===== config.mk =====
export PLATFORM = ihp-sg13g2
export DESIGN_NAME = spi_master
export DESIGN_NICKNAME = d
export VERILOG_FILES = /design/src/rtl/spi_master.sv
export SDC_FILE = /design/constraint.sdc
export NUM_CORES = 1
export LEC_CHECK = 0
export BUFFER_PORTS_ARGS = -buffer_cell sg13g2_buf_2
export CAP_MARGIN = 10
export CORE_UTILIZATION = 35
export CTS_CLUSTER_SIZE = 5
export DETAILED_ROUTE_END_ITERATION = 12
export RECOVER_POWER = 25
export SLEW_MARGIN = 20
export SYNTH_ARGS = -nofsm -noshare
export SYNTH_HDL_FRONTEND = slang
export SYNTH_SLANG_ARGS = --single-unit

===== constraint.sdc =====
create_clock -name i_clk -period 1.35 [get_ports i_clk]
set_clock_uncertainty 0.1 [all_clocks]
set_input_delay 0.405 -clock i_clk [delete_from_list [all_inputs] [get_ports i_clk]]
set_output_delay 0.405 -clock i_clk [all_outputs]
set_load 0.02 [all_outputs]

===== src/rtl/spi_master.sv =====
// Mode-0 SPI master: one DATA_W-bit word per transaction, MSB first, with a
// start/busy/done handshake. All outputs come straight from registers.
module spi_master #(
    parameter int unsigned DATA_W  = 8,
    parameter int unsigned CLK_DIV = 4
) (
    input  logic              i_clk,
    input  logic              i_rst_n,
    input  logic              i_start,
    input  logic [DATA_W-1:0] i_tx_data,
    output logic              o_busy,
    output logic              o_done,
    output logic [DATA_W-1:0] o_rx_data,
    output logic              o_sclk,
    output logic              o_ss,
    output logic              o_mosi,
    input  logic              i_miso
);

    localparam int unsigned CNT_W = $clog2(DATA_W + 1);
    localparam int unsigned DIV_W = $clog2(CLK_DIV + 1);

    localparam logic [DIV_W-1:0] DIV_LAST = DIV_W'(CLK_DIV - 1);
    localparam logic [CNT_W-1:0] BIT_LAST = CNT_W'(DATA_W - 1);

    localparam logic [2:0] S_IDLE  = 3'd0;
    localparam logic [2:0] S_SETUP = 3'd1;
    localparam logic [2:0] S_SHIFT = 3'd2;
    localparam logic [2:0] S_HOLD  = 3'd3;
    localparam logic [2:0] S_GAP   = 3'd4;

    logic [2:0]        r_state,   w_state;
    logic [DIV_W-1:0]  r_div,     w_div;
    logic [CNT_W-1:0]  r_bit_cnt, w_bit_cnt;
    // Bits still to be sent after the one currently on MOSI.
    logic [DATA_W-2:0] r_tx_sr,   w_tx_sr;
    logic [DATA_W-1:0] r_rx_sr,   w_rx_sr;
    logic [DATA_W-1:0] r_rx_data, w_rx_data;
    logic              r_busy,    w_busy;
    logic              r_done,    w_done;
    logic              r_sclk,    w_sclk;
    logic              r_ss,      w_ss;
    logic              r_mosi,    w_mosi;
    logic              w_div_end;

    assign w_div_end = (r_div == DIV_LAST);

    always_comb begin
        w_state   = r_state;
        w_bit_cnt = r_bit_cnt;
        w_tx_sr   = r_tx_sr;
        w_rx_sr   = r_rx_sr;
        w_rx_data = r_rx_data;
        w_busy    = r_busy;
        w_done    = 1'b0;
        w_sclk    = r_sclk;
        w_ss      = r_ss;
        w_mosi    = r_mosi;
        w_div     = (r_state == S_IDLE || w_div_end) ? '0 : r_div + DIV_W'(1);

        case (r_state)
            S_IDLE: begin
                if (i_start) begin
                    w_tx_sr   = i_tx_data[DATA_W-2:0];
                    w_mosi    = i_tx_data[DATA_W-1];
                    w_ss      = 1'b0;
                    w_busy    = 1'b1;
                    w_bit_cnt = '0;
                    w_state   = S_SETUP;
                end
            end
            S_SETUP: begin
                // Leaving SETUP is SCLK rising edge 1, so MISO is sampled here.
                if (w_div_end) begin
                    w_sclk  = 1'b1;
                    w_rx_sr = {r_rx_sr[DATA_W-2:0], i_miso};
                    w_state = S_SHIFT;
                end
            end
            S_SHIFT: begin
                if (w_div_end) begin
                    if (!r_sclk) begin
                        w_sclk  = 1'b1;
                        w_rx_sr = {r_rx_sr[DATA_W-2:0], i_miso};
                    end else begin
                        w_sclk    = 1'b0;
                        w_bit_cnt = r_bit_cnt + CNT_W'(1);
                        if (r_bit_cnt == BIT_LAST) begin
                            w_state = S_HOLD;
                        end else begin
                            w_mosi  = r_tx_sr[DATA_W-2];
                            w_tx_sr = r_tx_sr << 1;
                        end
                    end
                end
            end
            S_HOLD: begin
                if (w_div_end) begin
                    w_ss    = 1'b1;
                    w_mosi  = 1'b0;
                    w_state = S_GAP;
                end
            end
            S_GAP: begin
                if (w_div_end) begin
                    w_done    = 1'b1;
                    w_busy    = 1'b0;
                    w_rx_data = r_rx_sr;
                    w_state   = S_IDLE;
                end
            end
            default: begin
                w_state = S_IDLE;
            end
        endcase
    end

    always_ff @(posedge i_clk or negedge i_rst_n) begin
        if (!i_rst_n) begin
            r_state   <= S_IDLE;
            r_div     <= '0;
            r_bit_cnt <= '0;
            r_tx_sr   <= '0;
            r_rx_sr   <= '0;
            r_rx_data <= '0;
            r_busy    <= 1'b0;
            r_done    <= 1'b0;
            r_sclk    <= 1'b0;
            r_ss      <= 1'b1;
            r_mosi    <= 1'b0;
        end else begin
            r_state   <= w_state;
            r_div     <= w_div;
            r_bit_cnt <= w_bit_cnt;
            r_tx_sr   <= w_tx_sr;
            r_rx_sr   <= w_rx_sr;
            r_rx_data <= w_rx_data;
            r_busy    <= w_busy;
            r_done    <= w_done;
            r_sclk    <= w_sclk;
            r_ss      <= w_ss;
            r_mosi    <= w_mosi;
        end
    end

    assign o_busy    = r_busy;
    assign o_done    = r_done;
    assign o_rx_data = r_rx_data;
    assign o_sclk    = r_sclk;
    assign o_ss      = r_ss;
    assign o_mosi    = r_mosi;

endmodule


==> results of run 1 <==
sequential cells by signal, summed over array words and instances, names as in the netlist:
signal	count
o_sclk	1
o_ss	1
r_tx_sr	7
r_bit_cnt	4
o_rx_data	8
o_mosi	1
o_busy	1
r_div	3
r_rx_sr	8
r_state	3
o_done	1
cells in the final DEF (no fill, tap or decap), types with 4 or more instances in the layout:
| cell | netlist | final |
|---|---|---|
| a21oi_1 | 6 | 6 |
| buf_4 | 2 | 9 |
| dfrbpq_1 | 38 | 38 |
| and2_1 | 5 | 5 |
| o21ai_1 | 6 | 6 |
| inv_1 | 6 | 8 |
| mux2_1 | 31 | 31 |
| a21o_1 | 5 | 5 |
| a221oi_1 | 4 | 4 |
| nand2b_1 | 6 | 6 |
| nand2_1 | 10 | 10 |
| buf_1 | 5 | 20 |
| buf_2 | 0 | 25 |
| nor2_1 | 9 | 9 |
synth_stat cells, drive strengths merged, types with 2 or more instances:
| cell | instances |
|---|---|
| inv | 6 |
| nand2b | 6 |
| nand2 | 10 |
| nand3b | 2 |
| xnor2 | 3 |
| or2 | 4 |
| and2 | 5 |
| buf | 7 |
| nor3 | 2 |
| a21oi | 7 |
| a221oi | 4 |
| nor2b | 3 |
| o21ai | 6 |
| dfrbpq | 38 |
| mux2 | 31 |
| nor2 | 9 |
| a21o | 5 |
logic make-up after synthesis:
group,after synthesis
muxes,31
AOI/OAI and AO/OA,22
and+or+nand+nor,44
buffers and inverters,13
DFF,38
xor gates and xnor gates,3
worst paths after layout:
| check | cells after the start | from | slack (ns) | end |
|---|---|---|---|---|
| max | 6 | r_div[0] | 0.09 | r_bit_cnt[2] |
| min | 2 | r_div[2] | 0.17 | r_div[2] |
| max reg2reg | 6 | r_div[0] | 0.09 | r_bit_cnt[2] |
| min reg2reg | 2 | r_div[2] | 0.17 | r_div[2] |
| max in group asynchronous | 2 | i_rst_n | 0.47 | o_ss |
| min in group asynchronous | 1 | i_rst_n | 0.38 | r_tx_sr[0] |
routing by layer:
layer / routed length [um] / GRT usage [%] / part of all wire, %
Metal2: 2490 / 9.51 / 51
Metal5: 0 / 0 / 0
Metal3: 2310 / 7.73 / 48
Metal4: 60 / 0 / 1.2
critical path: stages (launching register included):
cell and delay (ns):
dfrbpq_1 0.22, nand3b_1 0.17, buf_1 0.12, a221oi_1 0.15
buf_1 0.16, and3_1 0.14, mux2_1 0.09
layout make-up:
type | instances | share of cell area (%)
Clock buffer | 9 | 3.54
Clock inverter | 2 | 0.295
Timing Repair Buffer | 47 | 11.4
Multi-Input combinational cell | 100 | 33.4
Inverter | 6 | 0.885
Sequential cell | 38 | 50.5
stage by stage:
stage / instance area (sq um) / power [uW]
after floorplan: 3190 / 1620
after global placement: 3550 / 1670
after detailed placement: 3550 / 1670
after CTS: 3690 / 2180
final: 3690 / 2160
after global routing: 3690 / 2240
where the power goes:
group / total (uW) / internal [uW] / switching (uW)
combinational: 101 / 51.3 / 49.6
sequential: 1550 / 1540 / 13.1
clock: 505 / 249 / 256
what timing repair did:
| action | in CTS | in global routing |
|---|---|---|
| endpoints found under the setup margin | 0 | 8 |
| hold buffers | 0 | 0 |
| hold endpoints to repair | 0 | 0 |
| gates resized for setup | 0 | 2 |
==> flow_metrics.env, run 1 <==
export IMPL_grt_pass1_wl_um=7920
export IMPL_drc=0
export IMPL_status="finished clean"
export IMPL_synth_top_area_cell="dfrbpq_1"
export IMPL_cts_tree="built"
export IMPL_grt_max_degree=9
export IMPL_die_area_sq_mm=0.0170
export IMPL_wl_per_cell_um=24.1
export IMPL_worst_pin_slew_ns=0.265
export IMPL_crit_path_end_kind="flip-flop"
export IMPL_ys_seq_area_share_pct=58.4
export IMPL_cap_violations=0
export IMPL_dr_pass1_iters=4
export IMPL_synthFlopType="dfrbpq_1"
export IMPL_rsz0062_at_grt="no"
export IMPL_synthSimpleGateAreaFrac_pct=11.9
export IMPL_synth_xor_area_share_pct=1.37
export IMPL_place_ws_ns=0.0402
export IMPL_worstSetupStartpointType="flip-flop"
export IMPL_multiInputGateArea_sq_mm=0.00123
export IMPL_cts_buffer_depth=2
export IMPL_synthMuxAreaShare_pct=17.6
export IMPL_ys_types=23
export IMPL_drtIter0Drc=53
export IMPL_cts_buffers=9
export IMPL_cts_clk_slew_worst_paths_ns=0.04
export IMPL_leakagePower_uw=0.327
export IMPL_synth_compound_area_share_pct=7.68
export IMPL_crit_arrival_ns=1.27
export IMPL_grt_pass1_vias=1297
export IMPL_cts_root_buf="buf_4"
export IMPL_insertion_delay_ns=0.22
export IMPL_fmax_mhz=794
export IMPL_dp_cells=191
export IMPL_nNetsFinal=214
export IMPL_rows=24
export IMPL_vias=1171
export IMPL_area_growth_pct=15.6
export IMPL_postRouteAntennaNets=0
export IMPL_diodes=0
export IMPL_yosys_warnings=1
export IMPL_yosys_top_cells_area="dfrbpq_1, mux2_1, nand2_1"
export IMPL_setup_tns_final_ns=0
export IMPL_htree_levels=3
export IMPL_cts_sinks=38
export IMPL_syn_inst=151
export IMPL_ir_worst_vdd_v=0.00314
export IMPL_synth_seq_cells=38
export IMPL_start_util_pct=37.0
export IMPL_nFillCells=524
export IMPL_timing_hold_ws_ns=0.170
export IMPL_hold_path_class="flip-flop to flip-flop"
export IMPL_antenna_found_initial=0
export IMPL_synth_nets=163
export IMPL_synth_comb_area_leader="multiplexers"
export IMPL_port_buffers=24
export IMPL_syn_area_per_cell_sq_um=21.1
export IMPL_drv_fanout=0
export IMPL_final_core_util_pct=42.8
export IMPL_path_class="flip-flop to flip-flop"
export IMPL_place_hpwl_um=3680
export IMPL_gr_total_overflow=0
export IMPL_fin_ws_ns=0.0898
export IMPL_cp_data_required_time_ns=1.36
export IMPL_die_w_um=130
export IMPL_min_period_ns=1.26
export IMPL_regArea_sq_mm=0.00186
export IMPL_stdcell_count=202
export IMPL_crit_path_max_fanout=6
export IMPL_drv_slew=0
export IMPL_gp_congestion=0.483
export IMPL_slew_headroom_pct=89.5
export IMPL_drive_gt1_share_pct=19.3
export IMPL_via_per_inst=5.80
export IMPL_finalCritPeriodShare_pct=93.4
export IMPL_finalSetupViolCount=0
export IMPL_cts_setup_buffers=0
export IMPL_core_area_sq_mm=0.00862
export IMPL_io_pins=25
export IMPL_netlist_area_sq_mm=0.00319
export IMPL_track_usage_pct=4.27
export IMPL_wirelength_um=4860
export IMPL_die_h_um=130
export IMPL_tap_cells=0
export IMPL_p_per_area_mw_per_mm2=585
export IMPL_hold_viol_final=0
export IMPL_yosysTopAreaCellShare_pct=58.4
(Power assumes the default switching activity.)
==> run 2: changes to the inputs <==
--- a/config.mk
+++ b/config.mk
@@ -11,6 +11,8 @@
 export CTS_CLUSTER_SIZE = 5
 export DETAILED_ROUTE_END_ITERATION = 12
 export RECOVER_POWER = 25
+export REMOVE_ABC_BUFFERS = 1
+export SETUP_SLACK_MARGIN = 0.02
 export SLEW_MARGIN = 20
 export SYNTH_ARGS = -nofsm -noshare
 export SYNTH_HDL_FRONTEND = slang
==> run 2 against run 1 <==
Compared with the run above: critical path depth stayed put; routed wire length is 1.4% lower; worst setup slack better by 0.022 ns; sequential share of layout area is 0.22 points lower; sequential power hardly changed; global-route usage is 0.082 points lower; cell count is 1.5% higher; clock-buffer cell count stayed put; register-to-register slack better by 0.02 ns; hold slack better by 0.0091 ns; total power is 0.59% lower.
==> flow_metrics.env, run 2 (synthesis results as in run 1) <==
export IMPL_final_core_util_pct=43.0
export IMPL_fmax_mhz=808
export IMPL_drive_gt1_share_pct=19.5
export IMPL_place_hpwl_um=3650
export IMPL_grt_max_degree=9
export IMPL_nFillCells=507
export IMPL_p_per_area_mw_per_mm2=579
export IMPL_status="finished clean"
export IMPL_place_ws_ns=-0.0341
export IMPL_wl_metal2_um=2490
export IMPL_drc=0
export IMPL_finalPower_uw=2150
export IMPL_io_pins=25
export IMPL_grt_pass1_vias=1245
export IMPL_start_util_pct=37.0
export IMPL_diodes=0
export IMPL_rr_startpoint="r_div[1]"
export IMPL_gr_total_overflow=0
export IMPL_postCtsHoldBufs=0
export IMPL_r2r_end="r_tx_sr[6]"
export IMPL_crit_path_max_fanout=7
export IMPL_cap_violations=0
export IMPL_cp_data_required_time_ns=1.36
export IMPL_die_w_um=130
export IMPL_nNetsFinal=217
export IMPL_worstPathCellList="nand3b_1 > buf_2 > a21o_1 > a221oi_1 > buf_4 > mux2_1"
export IMPL_port_buffers=24
export IMPL_antenna_found_initial=0
export IMPL_wl_metal4_um=107
export IMPL_leakagePower_uw=0.327
export IMPL_rows=24
export IMPL_cts_buffer_depth=2
export IMPL_track_usage_pct=4.18
export IMPL_drtIter0Drc=104
export IMPL_hold_viol_final=0
export IMPL_wl_metal3_um=2200
export IMPL_layout_commonest_cell="dfrbpq_1"
export IMPL_rr_worst_depth=6
export IMPL_cts_root_buf="buf_4"
export IMPL_area_growth_pct=16.3
export IMPL_crit_path_start="r_div[1]"
export IMPL_vias=1189
export IMPL_placed_area_sq_mm=0.00354
export IMPL_wirelength_um=4800
export IMPL_cts_clk_slew_worst_paths_ns=0.04
export IMPL_gp_congestion=0.519
export IMPL_finalSetupViolCount=0
export IMPL_hold_path_endpoint="r_div[0]"
export IMPL_slowest_delay_ns=0.21
export IMPL_min_path_cells=1
export IMPL_ir_worst_vdd_v=0.00327
export IMPL_worstSetupStartpointType="flip-flop"
export IMPL_grt_pass1_wl_um=7750
export IMPL_timing_hold_ws_ns=0.179
export IMPL_final_cell_mix="dfrbpq_1, mux2_1, buf_2"
export IMPL_dr_pass1_iters=4
export IMPL_die_h_um=130
export IMPL_wl_per_cell_um=23.4
export IMPL_fin_ws_ns=0.112
export IMPL_path_class="flip-flop to flip-flop"
export IMPL_htree_levels=3
export IMPL_cts_sinks=38
export IMPL_min_period_ns=1.24
export IMPL_via_per_inst=5.80
export IMPL_crit_path_end_kind="flip-flop"
export IMPL_r2r_slack_ns=0.11
export IMPL_crit_arrival_ns=1.24
export IMPL_cts_buffers=9
export IMPL_hold_start="r_div[0]"
export IMPL_cts_tree="built"
export IMPL_final_area_sq_mm=0.00371
export IMPL_postRouteAntennaNets=0
export IMPL_rsz0062_at_grt="yes"
export IMPL_die_area_sq_mm=0.0170
export IMPL_top_layer="Metal4"
export IMPL_slew_headroom_pct=89.8
export IMPL_insertion_delay_ns=0.22
export IMPL_drv_fanout=0
export IMPL_drv_slew=0
export IMPL_worst_pin_slew_ns=0.255
export IMPL_tap_cells=0
export IMPL_finalCritPeriodShare_pct=91.7
export IMPL_hold_path_class="flip-flop to flip-flop"
export IMPL_cp_slowest_cell="dfrbpq_1"
export IMPL_core_area_sq_mm=0.00862
run 2: cell type report:
cell class / count / area, sq um / share of cell area (%)
clock buffer: 9 / 131 / 3.52
clock inverter: 2 / 10.9 / 0.294
inverter: 6 / 32.7 / 0.881
multi-input combinational: 100 / 1230 / 33.3
sequential: 38 / 1860 / 50.2
timing repair buffer: 50 / 437 / 11.8
run 2: layer usage:
| metal | GRT usage, % | vias up |
|---|---|---|
| Metal3 | 6.77 | 18 |
| Metal1 | - | 663 |
| Metal4 | 0 | 0 |
| Metal5 | 0 | - |
| Metal2 | 10.4 | 508 |
run 2: what timing repair did:
item                       4_1_cts  5_1_grt
setup buffers                    0        2
resized for setup                0        4
setup endpoints to repair        0       16
run 2: report_power, final:
group	internal, uW	switching [uW]
clock	248	240
sequential	1540	12.9
combinational	53.6	50.7
run 2: critical path: cells and delay by family, from the launching register on:
kind / cells / cell delay [ns]
compound gates: 2 / 0.27
buf+inv: 2 / 0.29
flops: 1 / 0.21
mux: 1 / 0.17
simple gates: 1 / 0.10
run 2: worst max path at each step:
stage,to
floorplan,r_tx_sr[1]
global placement,r_tx_sr[3]
finish,r_tx_sr[6]
CTS,r_tx_sr[6]
global route,r_tx_sr[0]
detailed placement,r_bit_cnt[1]
run 2: per-stage QoR:
stage	std cells	TNS, ns
floorplan	144	-1.75
global placement	192	0
detailed placement	192	-0.0341
CTS	203	0
global route	205	0
finish	205	0
==> run 3: changes to the inputs <==
==> constraint.sdc (replaced) <==
create_clock -name i_clk -period 1.35 [get_ports i_clk]
set_clock_uncertainty 0.1 [all_clocks]
set_input_delay 0.2025 -clock i_clk [delete_from_list [all_inputs] [get_ports i_clk]]
set_output_delay 0.2025 -clock i_clk [all_outputs]
set_load 0.02 [all_outputs]
==> run 3 against run 2 <==
Compared with the run above: utilization increased by 0.44 points; hold slack got worse by 0.15 ns; clock power increased by 3%; worst setup slack got worse by 0.024 ns; fmax decreased by 1.9%; routed wire length increased by 3.7%; global-route usage increased by 0.16 points; design area increased by 1.0%; via count increased by 3.1%; total power increased by 0.66%; first-iteration DRC count decreased by 25%; critical path type unchanged.
==> flow_metrics.env, run 3 (synthesis results as in run 1) <==
export IMPL_drv_slew=0
export IMPL_p_int_uw=1840
export IMPL_tap_cells=0
export IMPL_place_ws_ns=-0.000511
export IMPL_postCtsHoldBufs=0
export IMPL_place_hpwl_um=3560
export IMPL_postRouteAntennaNets=0
export IMPL_antenna_found_initial=0
export IMPL_p_per_area_mw_per_mm2=577
export IMPL_area_growth_pct=17.5
export IMPL_grt_pass1_vias=1324
export IMPL_cts_buffer_depth=2
export IMPL_htree_levels=3
export IMPL_wl_per_cell_um=23.9
export IMPL_p_sw_share_pct=14.7
export IMPL_drtIter0Drc=78
export IMPL_leakagePower_uw=0.327
export IMPL_hold_start="i_tx_data[0]"
export IMPL_cts_tree="built"
export IMPL_insertion_delay_ns=0.23
export IMPL_hold_path_class="primary input to flip-flop"
export IMPL_crit_path_max_fanout=8
export IMPL_gr_total_overflow=0
export IMPL_die_area_sq_mm=0.0170
export IMPL_crit_path_end_kind="flip-flop"
export IMPL_comb_power_share_pct=4.8
export IMPL_min_path_cells=3
export IMPL_status="finished clean"
export IMPL_track_usage_pct=4.34
export IMPL_r2r_end="r_rx_sr[0]"
export IMPL_rsz0062_at_grt="no"
export IMPL_slew_headroom_pct=91.0
export IMPL_rows=24
export IMPL_cp_data_required_time_ns=1.36
export IMPL_hold_viol_final=0
export IMPL_grt_max_degree=9
export IMPL_final_cell_mix="dfrbpq_1, mux2_1, buf_2"
export IMPL_wl_metal3_um=2360
export IMPL_worst_pin_slew_ns=0.225
export IMPL_io_pins=25
export IMPL_gp_congestion=0.522
export IMPL_wirelength_um=4970
export IMPL_diodes=0
export IMPL_cts_root_buf="buf_4"
export IMPL_clkPwrFrac_pct=23.3
export IMPL_cts_buffers=9
export IMPL_via_per_inst=5.89
export IMPL_setup_tns_final_ns=0
export IMPL_grt_pass1_wl_um=8120
export IMPL_cts_clk_slew_worst_paths_ns=0.04
export IMPL_die_w_um=130
export IMPL_worstSetupStartpointType="flip-flop"
export IMPL_die_h_um=130
export IMPL_cap_violations=0
export IMPL_path_class="flip-flop to flip-flop"
export IMPL_vias=1226
export IMPL_fmax_mhz=792
export IMPL_seqPwrFrac_pct=71.9
export IMPL_finalCritPeriodShare_pct=93.5
export IMPL_crit_arrival_ns=1.27
export IMPL_ir_worst_vdd_v=0.00445
export IMPL_timing_hold_ws_ns=0.0336
export IMPL_start_util_pct=37.0
export IMPL_fin_ws_ns=0.0876
export IMPL_drc=0
export IMPL_drv_fanout=0
export IMPL_layout_commonest_cell="dfrbpq_1"
export IMPL_port_buffers=24
export IMPL_finalSetupViolCount=0
export IMPL_min_period_ns=1.26
export IMPL_drive_gt1_share_pct=20.2
export IMPL_top_layer="Metal4"
export IMPL_hold_path_endpoint="r_tx_sr[0]"
export IMPL_core_area_sq_mm=0.00862
export IMPL_rr_startpoint="r_div[0]"
export IMPL_rr_worst_depth=6
export IMPL_nNetsFinal=220
export IMPL_dr_pass1_iters=4
export IMPL_finalPower_uw=2160
export IMPL_wl_metal4_um=219
export IMPL_r2r_slack_ns=0.09
export IMPL_wl_metal2_um=2390
export IMPL_cts_sinks=38
export IMPL_p_switching_uw=318
-- run 3: stage by stage --
stage,cell area [sq um],instances,utilization [%]
finish,3750,208,43.5
global route,3750,208,43.5
CTS,3680,201,42.7
detailed placement,3520,189,40.8
global placement,3520,189,40.8
floorplan,3120,144,-
-- run 3: worst max path at each step --
stage	from	endpoint	slack, ns	depth (start not counted)
after floorplan	r_div[0]	r_tx_sr[1]	-0.13	4
after global placement	r_div[0]	r_rx_sr[1]	0.03	5
after detailed placement	r_div[0]	r_rx_sr[4]	-0.0005	5
after CTS	r_div[0]	o_rx_data[0]	0.06	6
after global routing	r_div[0]	r_tx_sr[3]	0.01	5
final	r_div[0]	r_rx_sr[0]	0.09	6
-- run 3: metal layers --
layer	up-vias	GRT usage, %
Metal5	-	0
Metal2	531	10.2
Metal1	666	-
Metal3	29	7.34
Metal4	0	0.164
-- run 3: worst max-delay path, stage by stage, from the launching register on --
cell and delay, ns:
dfrbpq_1 0.22, nand3b_1 0.18, buf_2 0.14, nand2b_1 0.14
a21oi_2 0.11, buf_8 0.11, mux2_1 0.15
-- run 3: what timing repair did --
item,CTS,global route
gates resized for setup,0,3
setup buffers,1,7
cloned,0,0
pin swaps,0,2
endpoints found under the setup margin,8,24
-- run 3: layout make-up --
type | count | area (sq um)
Sequential cell | 38 | 1860
Multi-Input combinational cell | 100 | 1230
Clock inverter | 2 | 10.9
Timing Repair Buffer | 53 | 481
Clock buffer | 9 | 131
Inverter | 6 | 32.7
Fill cell | 505 | 4880
-- run 3: power groups by stage --
stage | clock network, uW | logic (uW) | registers [uW]
after floorplan | 0 | 47.5 | 1570
after global routing | 571 | 117 | 1550
after CTS | 525 | 104 | 1550
after global placement | 0 | 103 | 1570
after detailed placement | 0 | 104 | 1570
final | 504 | 104 | 1550
